[config.mk]
export PLATFORM = ihp-sg13g2
export DESIGN_NAME = sprite_rom_arbiter
export DESIGN_NICKNAME = d
export VERILOG_FILES = /design/src/rtl/sprite_rom_arbiter.sv
export SDC_FILE = /design/constraint.sdc
export NUM_CORES = 1
export LEC_CHECK = 0
export BUFFER_PORTS_ARGS = -buffer_cell sg13g2_buf_2
export CAP_MARGIN = 20
export CORE_ASPECT_RATIO = 0.6
export CORE_MARGIN = 22
export CORE_UTILIZATION = 50
export DETAILED_ROUTE_END_ITERATION = 10
export HOLD_SLACK_MARGIN = 0.03
export PLACE_DENSITY = 0.82
export REMOVE_ABC_BUFFERS = 1
export SYNTH_ARGS = -nofsm -noshare
export SYNTH_HDL_FRONTEND = slang
export SYNTH_SLANG_ARGS = --single-unit
[constraint.sdc]
create_clock -name clk -period 1.6 [get_ports clk]
set_clock_uncertainty 0.1 [all_clocks]
set_input_delay 0 -clock clk [delete_from_list [all_inputs] [get_ports clk]]
set_output_delay 0 -clock clk [all_outputs]
set_load 0.005 [all_outputs]
[src/rtl/sprite_rom_arbiter.sv]
// -----------------------------------------------------------------------------
// sprite_rom_arbiter
//
// Shares one sprite ROM between four pixel-fetch requesters
// (0 Mario, 1 enemy, 2 block/tile, 3 coin/score). One read is granted per
// clock. Each accepted read carries a tag down a pipeline that matches the ROM
// latency. When the word comes back, it is handed to its owner with a one-hot
// strobe.
//
// Ports
//   clk        system clock
//   rst        asynchronous active-low reset
//   stall      1 = issue no new grants (in-flight reads still complete)
//   req        per-requester request, held until granted
//   sprite_id  4 x 6-bit frame id, requester k at [6k+5:6k]
//   offset     4 x 10-bit pixel index {y,x}, requester k at [10k+9:10k]
//   gnt        one-hot combinational grant for the current cycle
//   rom_en     registered ROM read enable
//   rom_addr   registered {sprite_id, offset} of the accepted request
//   rom_data   RGB444 word from the ROM
//   rd_valid   one-hot, one-cycle return strobe (registered)
//   rd_data    registered returned pixel word
//   busy       1 while any read is in flight
// -----------------------------------------------------------------------------
module sprite_rom_arbiter #(
  parameter int unsigned ROM_LAT    = 32'd2,
  parameter int unsigned MARIO_PRIO = 32'd1
) (
  input  logic        clk,
  input  logic        rst,
  input  logic        stall,
  input  logic [3:0]  req,
  input  logic [23:0] sprite_id,
  input  logic [39:0] offset,
  output logic [3:0]  gnt,
  output logic        rom_en,
  output logic [15:0] rom_addr,
  input  logic [11:0] rom_data,
  output logic [3:0]  rd_valid,
  output logic [11:0] rd_data,
  output logic        busy
);

  localparam bit PRIO_EN = (MARIO_PRIO == 32'd1);

  // Round-robin search: first set bit after ptr, wrapping; returns {found, idx}.
  function automatic logic [2:0] rr_pick(input logic [3:0] r, input logic [1:0] ptr);
    logic [2:0] res;
    logic [1:0] cand;
    res = 3'b000;
    for (int i = 1; i < 5; i++) begin
      cand = ptr + 2'(i);
      if (!res[2] && r[cand]) begin
        res = {1'b1, cand};
      end else begin
        res = res;
      end
    end
    return res;
  endfunction

  function automatic logic [3:0] onehot4(input logic [1:0] idx);
    return 4'b0001 << idx;
  endfunction

  function automatic logic [15:0] pick_addr(input logic [1:0] idx,
                                            input logic [23:0] sid,
                                            input logic [39:0] off);
    logic [15:0] a;
    case (idx)
      2'd0:    a = {sid[5:0],   off[9:0]};
      2'd1:    a = {sid[11:6],  off[19:10]};
      2'd2:    a = {sid[17:12], off[29:20]};
      2'd3:    a = {sid[23:18], off[39:30]};
      default: a = 16'h0000;
    endcase
    return a;
  endfunction

  logic [1:0]            rr_ptr_q, rr_ptr_d;
  logic                  last_was0_q, last_was0_d;
  logic                  rom_en_q, rom_en_d;
  logic [15:0]           rom_addr_q, rom_addr_d;
  logic [ROM_LAT:0]      tag_vld_q, tag_vld_d;
  logic [ROM_LAT:0][1:0] tag_idx_q, tag_idx_d;
  logic [3:0]            rd_valid_q, rd_valid_d;
  logic [11:0]           rd_data_q, rd_data_d;

  logic [3:0] gnt_s;
  logic [2:0] pick_s;
  logic       prio_s;
  logic       accept_s;
  logic [1:0] acc_idx_s;

  // Grant selection: Mario override first, then round-robin from rr_ptr+1.
  always_comb begin
    gnt_s  = 4'b0000;
    pick_s = 3'b000;
    prio_s = 1'b0;
    if (!rst || stall || (req == 4'b0000)) begin
      gnt_s = 4'b0000;
    end else if (PRIO_EN && req[0] && !last_was0_q) begin
      prio_s = 1'b1;
      gnt_s  = 4'b0001;
    end else begin
      // Right after a Mario grant, Mario only wins if nobody else is waiting.
      if (PRIO_EN && last_was0_q && ((req & 4'b1110) != 4'b0000)) begin
        pick_s = rr_pick(req & 4'b1110, rr_ptr_q);
      end else begin
        pick_s = rr_pick(req, rr_ptr_q);
      end
      gnt_s = pick_s[2] ? onehot4(pick_s[1:0]) : 4'b0000;
    end
  end

  assign accept_s  = |gnt_s;
  assign acc_idx_s = prio_s ? 2'd0 : pick_s[1:0];

  // Next-state: rotation pointer, issue registers, tag pipeline and return.
  always_comb begin
    rr_ptr_d    = rr_ptr_q;
    last_was0_d = 1'b0;
    rom_en_d    = 1'b0;
    rom_addr_d  = rom_addr_q;
    tag_vld_d   = {tag_vld_q[ROM_LAT-1:0], accept_s};
    tag_idx_d   = {tag_idx_q[ROM_LAT-1:0], (accept_s ? acc_idx_s : 2'b00)};
    rd_valid_d  = 4'b0000;
    rd_data_d   = rd_data_q;
    if (accept_s) begin
      // A Mario override grant leaves the rotation where it was, so the
      // other three still take turns in between Mario's fetches.
      rr_ptr_d    = prio_s ? rr_ptr_q : acc_idx_s;
      last_was0_d = (acc_idx_s == 2'd0);
      rom_en_d    = 1'b1;
      rom_addr_d  = pick_addr(acc_idx_s, sprite_id, offset);
    end else begin
      rr_ptr_d    = rr_ptr_q;
      last_was0_d = 1'b0;
    end
    if (tag_vld_q[ROM_LAT]) begin
      rd_valid_d = onehot4(tag_idx_q[ROM_LAT]);
      rd_data_d  = rom_data;
    end else begin
      rd_valid_d = 4'b0000;
      rd_data_d  = rd_data_q;
    end
  end

  // State registers; reset discards every in-flight tag.
  always_ff @(posedge clk or negedge rst) begin
    if (!rst) begin
      rr_ptr_q    <= 2'd3;
      last_was0_q <= 1'b0;
      rom_en_q    <= 1'b0;
      rom_addr_q  <= 16'h0000;
      tag_vld_q   <= '0;
      tag_idx_q   <= '0;
      rd_valid_q  <= 4'b0000;
      rd_data_q   <= 12'h000;
    end else begin
      rr_ptr_q    <= rr_ptr_d;
      last_was0_q <= last_was0_d;
      rom_en_q    <= rom_en_d;
      rom_addr_q  <= rom_addr_d;
      tag_vld_q   <= tag_vld_d;
      tag_idx_q   <= tag_idx_d;
      rd_valid_q  <= rd_valid_d;
      rd_data_q   <= rd_data_d;
    end
  end

  assign gnt      = gnt_s;
  assign rom_en   = rom_en_q;
  assign rom_addr = rom_addr_q;
  assign rd_valid = rd_valid_q;
  assign rd_data  = rd_data_q;
  assign busy     = rom_en_q | (|tag_vld_q);

endmodule

==> results of run 1 <==
-- cell type report --
type	instances	share of cell area
Clock buffer	9	0.0181
Clock inverter	4	0.00302
Inverter	21	0.0159
Multi-Input combinational cell	172	0.294
Sequential cell	44	0.300
Timing Repair Buffer	234	0.369
-- routing by layer --
metal,global-route usage,share of wire,vias to the layer above
Metal1,-,-,1407
Metal2,0.224,0.49,1375
Metal3,0.153,0.45,140
Metal4,0.00653,0.059,0
Metal5,0,0,-
-- cells in the mapped netlist, drive strengths merged --
master / n
dfrbpq: 44
a21oi: 4
a221oi: 17
a22oi: 18
inv: 21
nand2: 9
and2: 19
nor2: 8
nor2b: 6
mux2: 44
nand3b: 1
a21o: 1
buf: 20
nand3: 19
nor3: 4
or2: 1
nand2b: 7
o21ai: 11
dlygate4sd2: 1
or3: 1
and3: 2
-- worst max-delay path: cells and delay by family (launching register included) --
family / cells / cell delay (ns)
AOI/OAI and AO/OA: 5 / 0.60
buffers and inverters: 3 / 0.31
DFF: 1 / 0.23
muxes: 1 / 0.15
and+or+nand+nor: 1 / 0.07
-- sequential cells by signal, indices dropped and copies added, names as in the netlist --
name and flops:
tag_vld_q 3, rd_valid 4, rd_data 12, tag_idx_q 2, last_was0_q 1, rr_ptr_q 2, tag_idx_d 4, rom_addr 16
-- worst paths after layout --
kind,from,endpoint,slack (ns)
worst max register to register,rr_ptr_q[0]$_DFFE_PN1P_,rom_addr[11]$_DFFE_PN0P_,0.02
min in group asynchronous,rst,rd_valid[2]$_DFF_PN0_,0.28
max in group asynchronous,rst,tag_idx_d[4]$_DFF_PN0_,0.38
worst min-delay path,offset[27],rom_addr[7]$_DFFE_PN0P_,0.08
worst max-delay path,rr_ptr_q[0]$_DFFE_PN1P_,rom_addr[11]$_DFFE_PN0P_,0.02
worst min register to register,tag_idx_d[2]$_DFF_PN0_,tag_idx_d[4]$_DFF_PN0_,0.10
-- cell usage in the layout (no fill, tap or decap), drive strengths merged --
master       instances
buf                180
dlygate4sd3         63
dfrbpq              44
mux2                44
inv                 25
nand3               19
and2                19
a22oi               18
a221oi              17
o21ai               11
nand2                9
nor2                 8
nand2b               7
nor2b                6
nor3                 4
a21oi                4
and3                 2
a21o                 1
or2                  1
nand3b               1
or3                  1
-- power groups by stage --
stage	Clock [mW]	Sequential, mW	Combinational, mW
after global placement	0	1.89	1.49
final	0.460	1.89	2.01
after floorplan	0	1.89	0.983
after global routing	0.508	1.91	2.14
after detailed placement	0	1.90	1.52
after CTS	0.463	1.88	1.65
-- kinds of logic after synthesis --
logic type             share of synthesized area
AOI/OAI and AO/OA                          0.123
and+or+nand+nor                            0.143
buffers and inverters                      0.122
muxes                                      0.167
DFF                                        0.445
-- through the flow --
stage | power (mW) | util | cell area (um2) | setup TNS (ns) | instances
detailed placement | 3.42 | 0.636 | 5790 | -0.121 | 397
finish | 4.36 | 0.791 | 7200 | 0 | 484
floorplan | 2.87 | - | 4370 | -21.84 | 237
global route | 4.55 | 0.791 | 7200 | -0.610 | 484
CTS | 4.00 | 0.768 | 6990 | 0 | 474
global placement | 3.38 | 0.636 | 5790 | 0 | 397
-- timing repair --
item | 4_1_cts | 5_1_grt
setup endpoints to repair | 12 | 20
endpoints found under the hold margin | 34 | 0
setup buffers | 1 | 11
pin swaps | 1 | 27
gates resized for setup | 6 | 20
hold buffers | 63 | 0
==> metrics, run 1 <==
CP Data Required Time=1.60 ns; Clock Tree Root=buf_4; routed length on Metal4=878 um; Flop pwr share=0.433; crit-path most repeated cell=o21ai_1; crit path kind=reg2reg; slack of the critical path=0.0153 ns; Initial Util=0.532; Final Slew Violations=0; Fin Hold WS=0.0758 ns; die area=0.0206 mm2; post-synth top area cell=dfrbpq_1; Worst slew margin=0.910; initial drt markers=197; Worst-path clk slew=0.05 ns; hold crit path type=in2reg; Metal2 Routed Length=7360 um; Yosys warning count=1; Core ar.=0.00910 mm2; deepest clock path buffer count=2; Critical Path AT=1.58 ns; syn avg cell area=18.8 um2; Overflow after GRT=0; R2R depth=10; Vias/cell=6.04; IO Pins=121; total number of vias=2922; CP Capture Type=flop; final worst-path cycle share=0.990; RSZ-0062 raised after global routing=true; number of global-route vias before repair=2957; Metal3 WL post-DR=6700 um; drt first pass iters=4; Inserted Clock Buffers=9; Cell Rows=19; DP Wirelength=10000 um; die height=120 um; diode count=0; Slowest-stage cell, CP=dfrbpq_2; share of the synthesized area in the top cell type=0.445; VDD IR max=7680 uV; net switching power of the design=1.19 mW; initial antenna violation count=0; storage element area=0.00216 mm2; CP max stage delay=0.23 ns; footprint of the multi-input gates=0.00212 mm2; Seq/Total Area, Yosys=0.445; Sw Share=0.273; Worst-Skew Late Latency=0.23 ns; DRT antenna net count=0; Die Width=171 um; NumNets Final=565; WL/cell=30.8 um; Logic pwr share=0.461; pre-CTS WS=-0.0285 ns; status=finished clean; tapcell count=0; Post-Syn Area=0.00484 mm2; clock power share=0.105; final WL=14900 um; CP cell instances=buf_1 > nand2b_1 > a21oi_2 > o21ai_1 > o21ai_1 > buf_8 > buf_16 > mux2_1 > a221oi_1 > a22oi_1; synth top area cells=dfrbpq_1 45%, mux2_1 14%, buf_8 5.4%; f_max=0.631 GHz; Port Buffer Count=120; H-tree levels=3; clock sink count=44; Hold Path Cell Cnt=5; Setup violations, final=0; Netlist cell types=28; Max-cap violations=0; Min Clock Period, post-route=1.58 ns; CP startpoint kind=flop; Gate Count Post-Synth=258; Fillers=345; global-route wire length before repair=21200 um; max-fanout violation count=0; routability congestion estimate=0.624; share of layout cells above drive strength 1=0.339; Internal Power=3.17 mW; crit path max fanout=8; Final Hold Viols=0; P&R area growth vs syn=48.7%; Total GRT Usage=0.0936; largest net degree at the start of global routing=9; power density cells=606 mW/mm2; register bit total from synthesis=44; clock tree from TritonCTS=built; P_leak=194 nW; Least-Margin Pin Slew=0.226 ns; DRC Markers=0
(Power assumes the default switching activity.)
==> run 2, diff against run 1 <==
==> config.mk (replaced) <==
export PLATFORM = ihp-sg13g2
export DESIGN_NAME = sprite_rom_arbiter
export DESIGN_NICKNAME = d
export VERILOG_FILES = /design/src/rtl/sprite_rom_arbiter.sv
export SDC_FILE = /design/constraint.sdc
export NUM_CORES = 1
export LEC_CHECK = 0
export CAP_MARGIN = 20
export CORE_ASPECT_RATIO = 0.6
export CORE_MARGIN = 22
export CORE_UTILIZATION = 55
export DETAILED_ROUTE_END_ITERATION = 10
export DONT_BUFFER_PORTS = 1
export HOLD_SLACK_MARGIN = 0.03
export MAX_ROUTING_LAYER = Metal4
export PLACE_DENSITY = 0.73
export REMOVE_ABC_BUFFERS = 1
export SKIP_CTS_REPAIR_TIMING = 1
export SYNTH_ARGS = -nofsm -noshare
export SYNTH_HDL_FRONTEND = slang
export SYNTH_SLANG_ARGS = --single-unit
==> run 2 against run 1 <==
  * The run now ends with hold timing, fanout limit, setup timing unresolved
  * Via count down 16%
  * Critical endpoint is now rom_addr[5]$_DFFE_PN0P_
  * Wire length is 14% lower
  * Sequential cell count unchanged
  * Core utilization fell by 7.7 points
  * Hold slack got worse by 0.22 ns
  * Register-to-register slack worse by 0.05 ns
==> metrics, run 2 (synthesis gave the netlist of run 1 again) <==
WL/cell=34.8 um (+13%); R2R depth=11 (+1); Setup violations, final=7 (+7); Final Instance Area=0.00620 mm2 (-14%); deepest clock path buffer count=2 (unchanged); Port Buffer Count=0 (-100%); Cell Rows=19 (unchanged); Worst-Skew Late Latency=0.23 ns (about the same); DP Wirelength=8270 um (-17%); die height=117 um (-2.9%); Total GRT Usage=0.0976 (+0.00399); P&R area growth vs syn=28.1%; power density cells=658 mW/mm2 (+8.6%); f_max=0.612 GHz (-3.1%); commonest non-fill, non-tap cell in the layout=dlygate4sd3_1; clock sink count=44 (unchanged); CP Data Required Time=1.60 ns (about the same); drt first pass iters=4 (unchanged); dpl cell area=0.00470 mm2 (-19%); IO Pins=121 (unchanged); Vias/cell=6.70 (+11%); tapcell count=0 (unchanged); r2r startpoint=rr_ptr_q[0]$_DFFE_PN1P_; Hold Path Cell Cnt=2 (-3); Worst-path clk slew=0.05 ns (about the same); CP max stage delay=0.21 ns (-0.02 ns); Fin Hold WS=-0.142 ns (-0.218 ns); Metal3 WL post-DR=5790 um (-14%); Initial Util=0.557 (+0.0253); H-tree levels=3 (unchanged); max FFs per register=16 (unchanged); pre-CTS WS=-0.0334 ns (-0.00486 ns); Inserted Clock Buffers=9 (unchanged); Max-cap violations=0 (unchanged); storage element area=0.00216 mm2 (about the same); routability congestion estimate=0.760 (+22%); Overflow after GRT=0 (unchanged); leading cell types in the layout, fill and taps excluded=70 x dlygate4sd3_1, 42 x dfrbpq_1, 38 x mux2_1, 36 x buf_1, 25 x inv_1; Core ar.=0.00869 mm2 (-4.5%); Die Width=165 um (-3.5%); die area=0.0193 mm2 (-6.3%); Final Hold Viols=1 (+1); footprint of the multi-input gates=0.00211 mm2 (-0.51%); slack of the critical path=-0.0350 ns (-0.0503 ns); r2r endpoint=rom_addr[5]$_DFFE_PN0P_; initial antenna violation count=0 (unchanged); global-route wire length before repair=14900 um (-30%); status=finished, violations left; RSZ-0062 raised after global routing=true; share of layout cells above drive strength 1=0.0978 (-0.241); final WL=12800 um (-14%); P_leak=220 nW (+13%); Clock Tree Root=buf_4; crit path max fanout=8 (unchanged); number of global-route vias before repair=2107 (-29%); Fillers=340 (-1.4%); max-fanout violation count=1 (+1); Slowest-stage cell, CP=dfrbpq_2; failing checks=hold timing, fanout limit, setup timing; crit path kind=reg2reg; VDD IR max=6000 uV (-22%); clock tree from TritonCTS=built; Hold EP=rom_addr[2]$_DFFE_PN0P_; total number of vias=2466 (-16%); final worst-path cycle share=1.02 (+0.0314); Final Slew Violations=0 (unchanged); CP cell instances=buf_8 > and2_1 > o21ai_1 > o21ai_1 > o21ai_1 > buf_4 > buf_8 > buf_1 > mux2_1 > nand3_1 > a22oi_1; crit-path most repeated cell=o21ai_1; largest net degree at the start of global routing=46 (+37); CP startpoint kind=flop; diode count=0 (unchanged); hold crit path type=in2reg; Metal2 Routed Length=6330 um (-14%); Worst slew margin=0.900 (-0.0102); Critical Path AT=1.64 ns (+0.06 ns); DRT antenna net count=0 (unchanged); routed length on Metal4=703 um (-20%); DRC Markers=0 (unchanged); Least-Margin Pin Slew=0.251 ns (+0.0257 ns); Min Clock Period, post-route=1.64 ns (+0.0503 ns); critical hold path startpoint=offset[2]; CP Capture Type=flop; initial drt markers=152 (-23%); reg-to-reg setup timing slack=-0.04 ns (-0.05 ns); NumNets Final=449 (-21%)
==> run 2: critical path, delay by kind of cell, from the launching register on <==
| family | cells | cell delay (ns) |
|---|---|---|
| simple gates | 2 | 0.16 |
| mux | 1 | 0.12 |
| buf+inv | 4 | 0.47 |
| compound gates | 4 | 0.45 |
| flops | 1 | 0.21 |
==> run 2: worst max-delay path by stage <==
stage | start | cells past startpoint | to | slack (ns)
2_1_floorplan | rr_ptr_q[0]$_DFFE_PN1P_ | 7 | rom_addr[0]$_DFFE_PN0P_ | -1.08
3_3_place_gp | rr_ptr_q[1]$_DFFE_PN1P_ | 10 | rom_addr[13]$_DFFE_PN0P_ | 0.02
3_5_place_dp | rr_ptr_q[0]$_DFFE_PN1P_ | 10 | rom_addr[10]$_DFFE_PN0P_ | -0.03
4_1_cts | rr_ptr_q[0]$_DFFE_PN1P_ | 10 | rom_addr[10]$_DFFE_PN0P_ | -0.05
5_1_grt | rr_ptr_q[0]$_DFFE_PN1P_ | 11 | rom_addr[5]$_DFFE_PN0P_ | -0.13
6_report | rr_ptr_q[0]$_DFFE_PN1P_ | 11 | rom_addr[5]$_DFFE_PN0P_ | -0.04
==> run 2: metrics by stage <==
stage | utilization | TNS, ns | instances | hold WS [ns] | total power [mW]
after detailed placement | 0.541 | -0.169 | 270 | 0.0172 | 3.27
after global placement | 0.541 | 0 | 270 | 0.0170 | 3.25
after floorplan | - | -21.84 | 237 | -0.00299 | 2.87
after global routing | 0.714 | -1.10 | 368 | -0.140 | 4.26
after CTS | 0.558 | -0.303 | 283 | -0.226 | 3.73
final | 0.714 | -0.122 | 368 | -0.142 | 4.08
==> run 2: layout make-up <==
cell class	instances	share of cell area
flip-flops and latches	44	0.348
repair buffers	118	0.269
clock inverters	4	0.00351
multi-input cells	172	0.340
clock buffers	9	0.0211
inverters	21	0.0184
==> run 2: where the power goes <==
part           switching [mW]  internal, mW  total (mW)
Combinational           0.708         0.986        1.69
Clock                   0.250         0.214       0.465
Sequential              0.139          1.78        1.92
Total                    1.10          2.98        4.08
==> run 2: routing by layer <==
layer,vias to the layer above,GRT usage,part of all wire
Metal1,1179,-,-
Metal2,1192,0.150,0.49
Metal3,95,0.131,0.45
Metal4,0,0.00281,0.055
Metal5,-,-,0
==> run 3, diff against run 2 <==
--- a/config.mk
+++ b/config.mk
@@ -14,6 +14,7 @@
 export HOLD_SLACK_MARGIN = 0.03
 export MAX_ROUTING_LAYER = Metal4
 export PLACE_DENSITY = 0.73
+export RECOVER_POWER = 50
 export REMOVE_ABC_BUFFERS = 1
 export SKIP_CTS_REPAIR_TIMING = 1
 export SYNTH_ARGS = -nofsm -noshare
==> constraint.sdc (replaced) <==
create_clock -name clk -period 1.75 [get_ports clk]
set_clock_uncertainty 0.1 [all_clocks]
set_input_delay 0 -clock clk [delete_from_list [all_inputs] [get_ports clk]]
set_output_delay 0 -clock clk [all_outputs]
set_load 0.005 [all_outputs]
==> run 3 against run 2 <==
  * The run ends with fanout limit unresolved
  * Total power decreased by 16%
  * Cell area shrank 4.1%
  * Non-clock buffer count is 14 lower
  * Cell count down 3.8%
  * Global-route usage shrank 0.29 points
  * Maximum frequency is 3.1% lower
  * Die area unchanged
  * Wire length fell by 2.1%
  * Hold slack improved by 0.16 ns
==> metrics, run 3 (synthesis gave the netlist of run 1 again) <==
Port Buffer Count=0 (unchanged); CP Capture Type=flop; WL/cell=35.5 um (+1.8%); footprint of the multi-input gates=0.00210 mm2 (-0.43%); VDD IR max=7310 uV (+22%); share of layout cells above drive strength 1=0.0734 (-0.0244); Vias/cell=6.65 (-0.72%); drt first pass iters=4 (unchanged); Fillers=373 (+9.7%); number of global-route vias before repair=2058 (-2.3%); commonest non-fill, non-tap cell in the layout=dlygate4sd3_1; tapcell count=0 (unchanged); routability congestion estimate=0.759 (-0.12%); Min Clock Period, post-route=1.69 ns (+0.0517 ns); Initial Util=0.557 (unchanged); Clock Tree Root=buf_4; clock sink count=44 (unchanged); diode count=0 (unchanged); NumNets Final=435 (-3.1%); failing checks=fanout limit; Setup violations, final=0 (-7); crit path kind=reg2reg; IO Pins=121 (unchanged); Total GRT Usage=0.0948 (-0.00287); Fin Hold WS=0.0175 ns (+0.159 ns); Metal2 Routed Length=6310 um (-0.28%); die area=0.0193 mm2 (unchanged); storage element area=0.00216 mm2 (unchanged); global-route wire length before repair=14500 um (-2.4%); Die Width=165 um (unchanged); clock tree from TritonCTS=built; H-tree levels=3 (unchanged); Hold Path Cell Cnt=3 (+1); total number of vias=2355 (-4.5%); leading cell types in the layout, fill and taps excluded=71 x dlygate4sd3_1, 42 x dfrbpq_1, 38 x mux2_1, 28 x buf_1, 25 x inv_1; CP Data Required Time=1.76 ns (+0.16 ns); routed length on Metal4=511 um (-27%); final std cells w/o fill=354 (-3.8%); power density cells=577 mW/mm2 (-12%); Worst-path clk slew=0.05 ns (about the same); Placed Instances=267 (-1.1%); DRC Markers=0 (unchanged); largest net degree at the start of global routing=46 (unchanged); deepest clock path buffer count=2 (unchanged); DP Wirelength=8000 um (-3.3%); status=finished, violations left; Cell Rows=19 (unchanged); Final Hold Viols=0 (-1); overall power=3.43 mW (-16%); die height=117 um (unchanged); DRT antenna net count=0 (unchanged); initial drt markers=127 (-16%); final WL=12600 um (-2.1%); R2R depth=10 (-1); initial antenna violation count=0 (unchanged); Worst-Skew Late Latency=0.23 ns (about the same); hold crit path type=in2reg; f_max=0.593 GHz (-3.1%); dpl cell area=0.00460 mm2 (-2.0%); Max-cap violations=0 (unchanged); P_leak=226 nW (+3.0%); crit path max fanout=7 (-1); Final Slew Violations=0 (unchanged); Least-Margin Pin Slew=0.600 ns (+0.349 ns); Critical Path AT=1.69 ns (+0.05 ns); CP startpoint kind=flop; final worst-path cycle share=0.964 (-0.0581); Final Instance Area=0.00595 mm2 (-4.1%); Inserted Clock Buffers=9 (unchanged); top routing layer used=Metal4; Worst slew margin=0.761 (-0.139); max FFs per register=16 (unchanged); Core ar.=0.00869 mm2 (unchanged); max-fanout violation count=1 (unchanged); Overflow after GRT=0 (unchanged); Metal3 WL post-DR=5730 um (-1.0%); P&R area growth vs syn=22.8%
## run 3: cell count changes in the layout (fill, tap and decap cells not counted), sizes merged
cell,change
buf,-15
dlygate4sd3,+1
## run 3: where the power goes
group          switching [mW]  internal [mW]
Clock                   0.229          0.196
Combinational           0.583          0.665
Sequential              0.128           1.63
Total                   0.939           2.49
## run 3: through the flow
step           utilization  setup WS (ns)  setup TNS [ns]
2_1_floorplan            -         -0.934          -18.39
3_3_place_gp         0.530         0.0983               0
3_5_place_dp         0.530         0.0729               0
4_1_cts              0.547         0.0601               0
5_1_grt              0.685        -0.0231         -0.0354
6_report             0.685         0.0633               0
## run 3: final cells by class
cell class                 count  area share
clock inverter                 4     0.00366
multi-input combinational    172       0.353
clock buffer                   9      0.0220
inverter                      21      0.0192
timing repair buffer         104       0.239
sequential                    44       0.363
## run 3: final timing paths
check,startpoint,slack [ns],end
worst max-delay path,rr_ptr_q[0]$_DFFE_PN1P_,0.06,rom_addr[4]$_DFFE_PN0P_
max in group asynchronous,rst,0.65,rom_addr[5]$_DFFE_PN0P_
worst min register to register,tag_idx_d[4]$_DFF_PN0_,0.10,tag_idx_q[4]$_DFF_PN0_
worst min-delay path,req[1],0.02,tag_vld_q[0]$_DFF_PN0_
min in group asynchronous,rst,0.86,rd_data[5]$_DFFE_PN0P_
worst max register to register,rr_ptr_q[0]$_DFFE_PN1P_,0.06,rom_addr[4]$_DFFE_PN0P_
## run 3: critical path: stages, from the launching register on
cell and delay (ns):
dfrbpq_2 0.22, buf_1 0.11, nor3_1 0.12, a22oi_1 0.10, o21ai_1 0.15, buf_4 0.14, buf_1 0.10, buf_1 0.12
mux2_2 0.20, a221oi_1 0.14, a22oi_1 0.07
## run 3: metal layers
metal	vias up	global-route usage
Metal2	1123	0.144
Metal4	0	0.00328
Metal5	-	-
Metal3	83	0.128
Metal1	1149	-
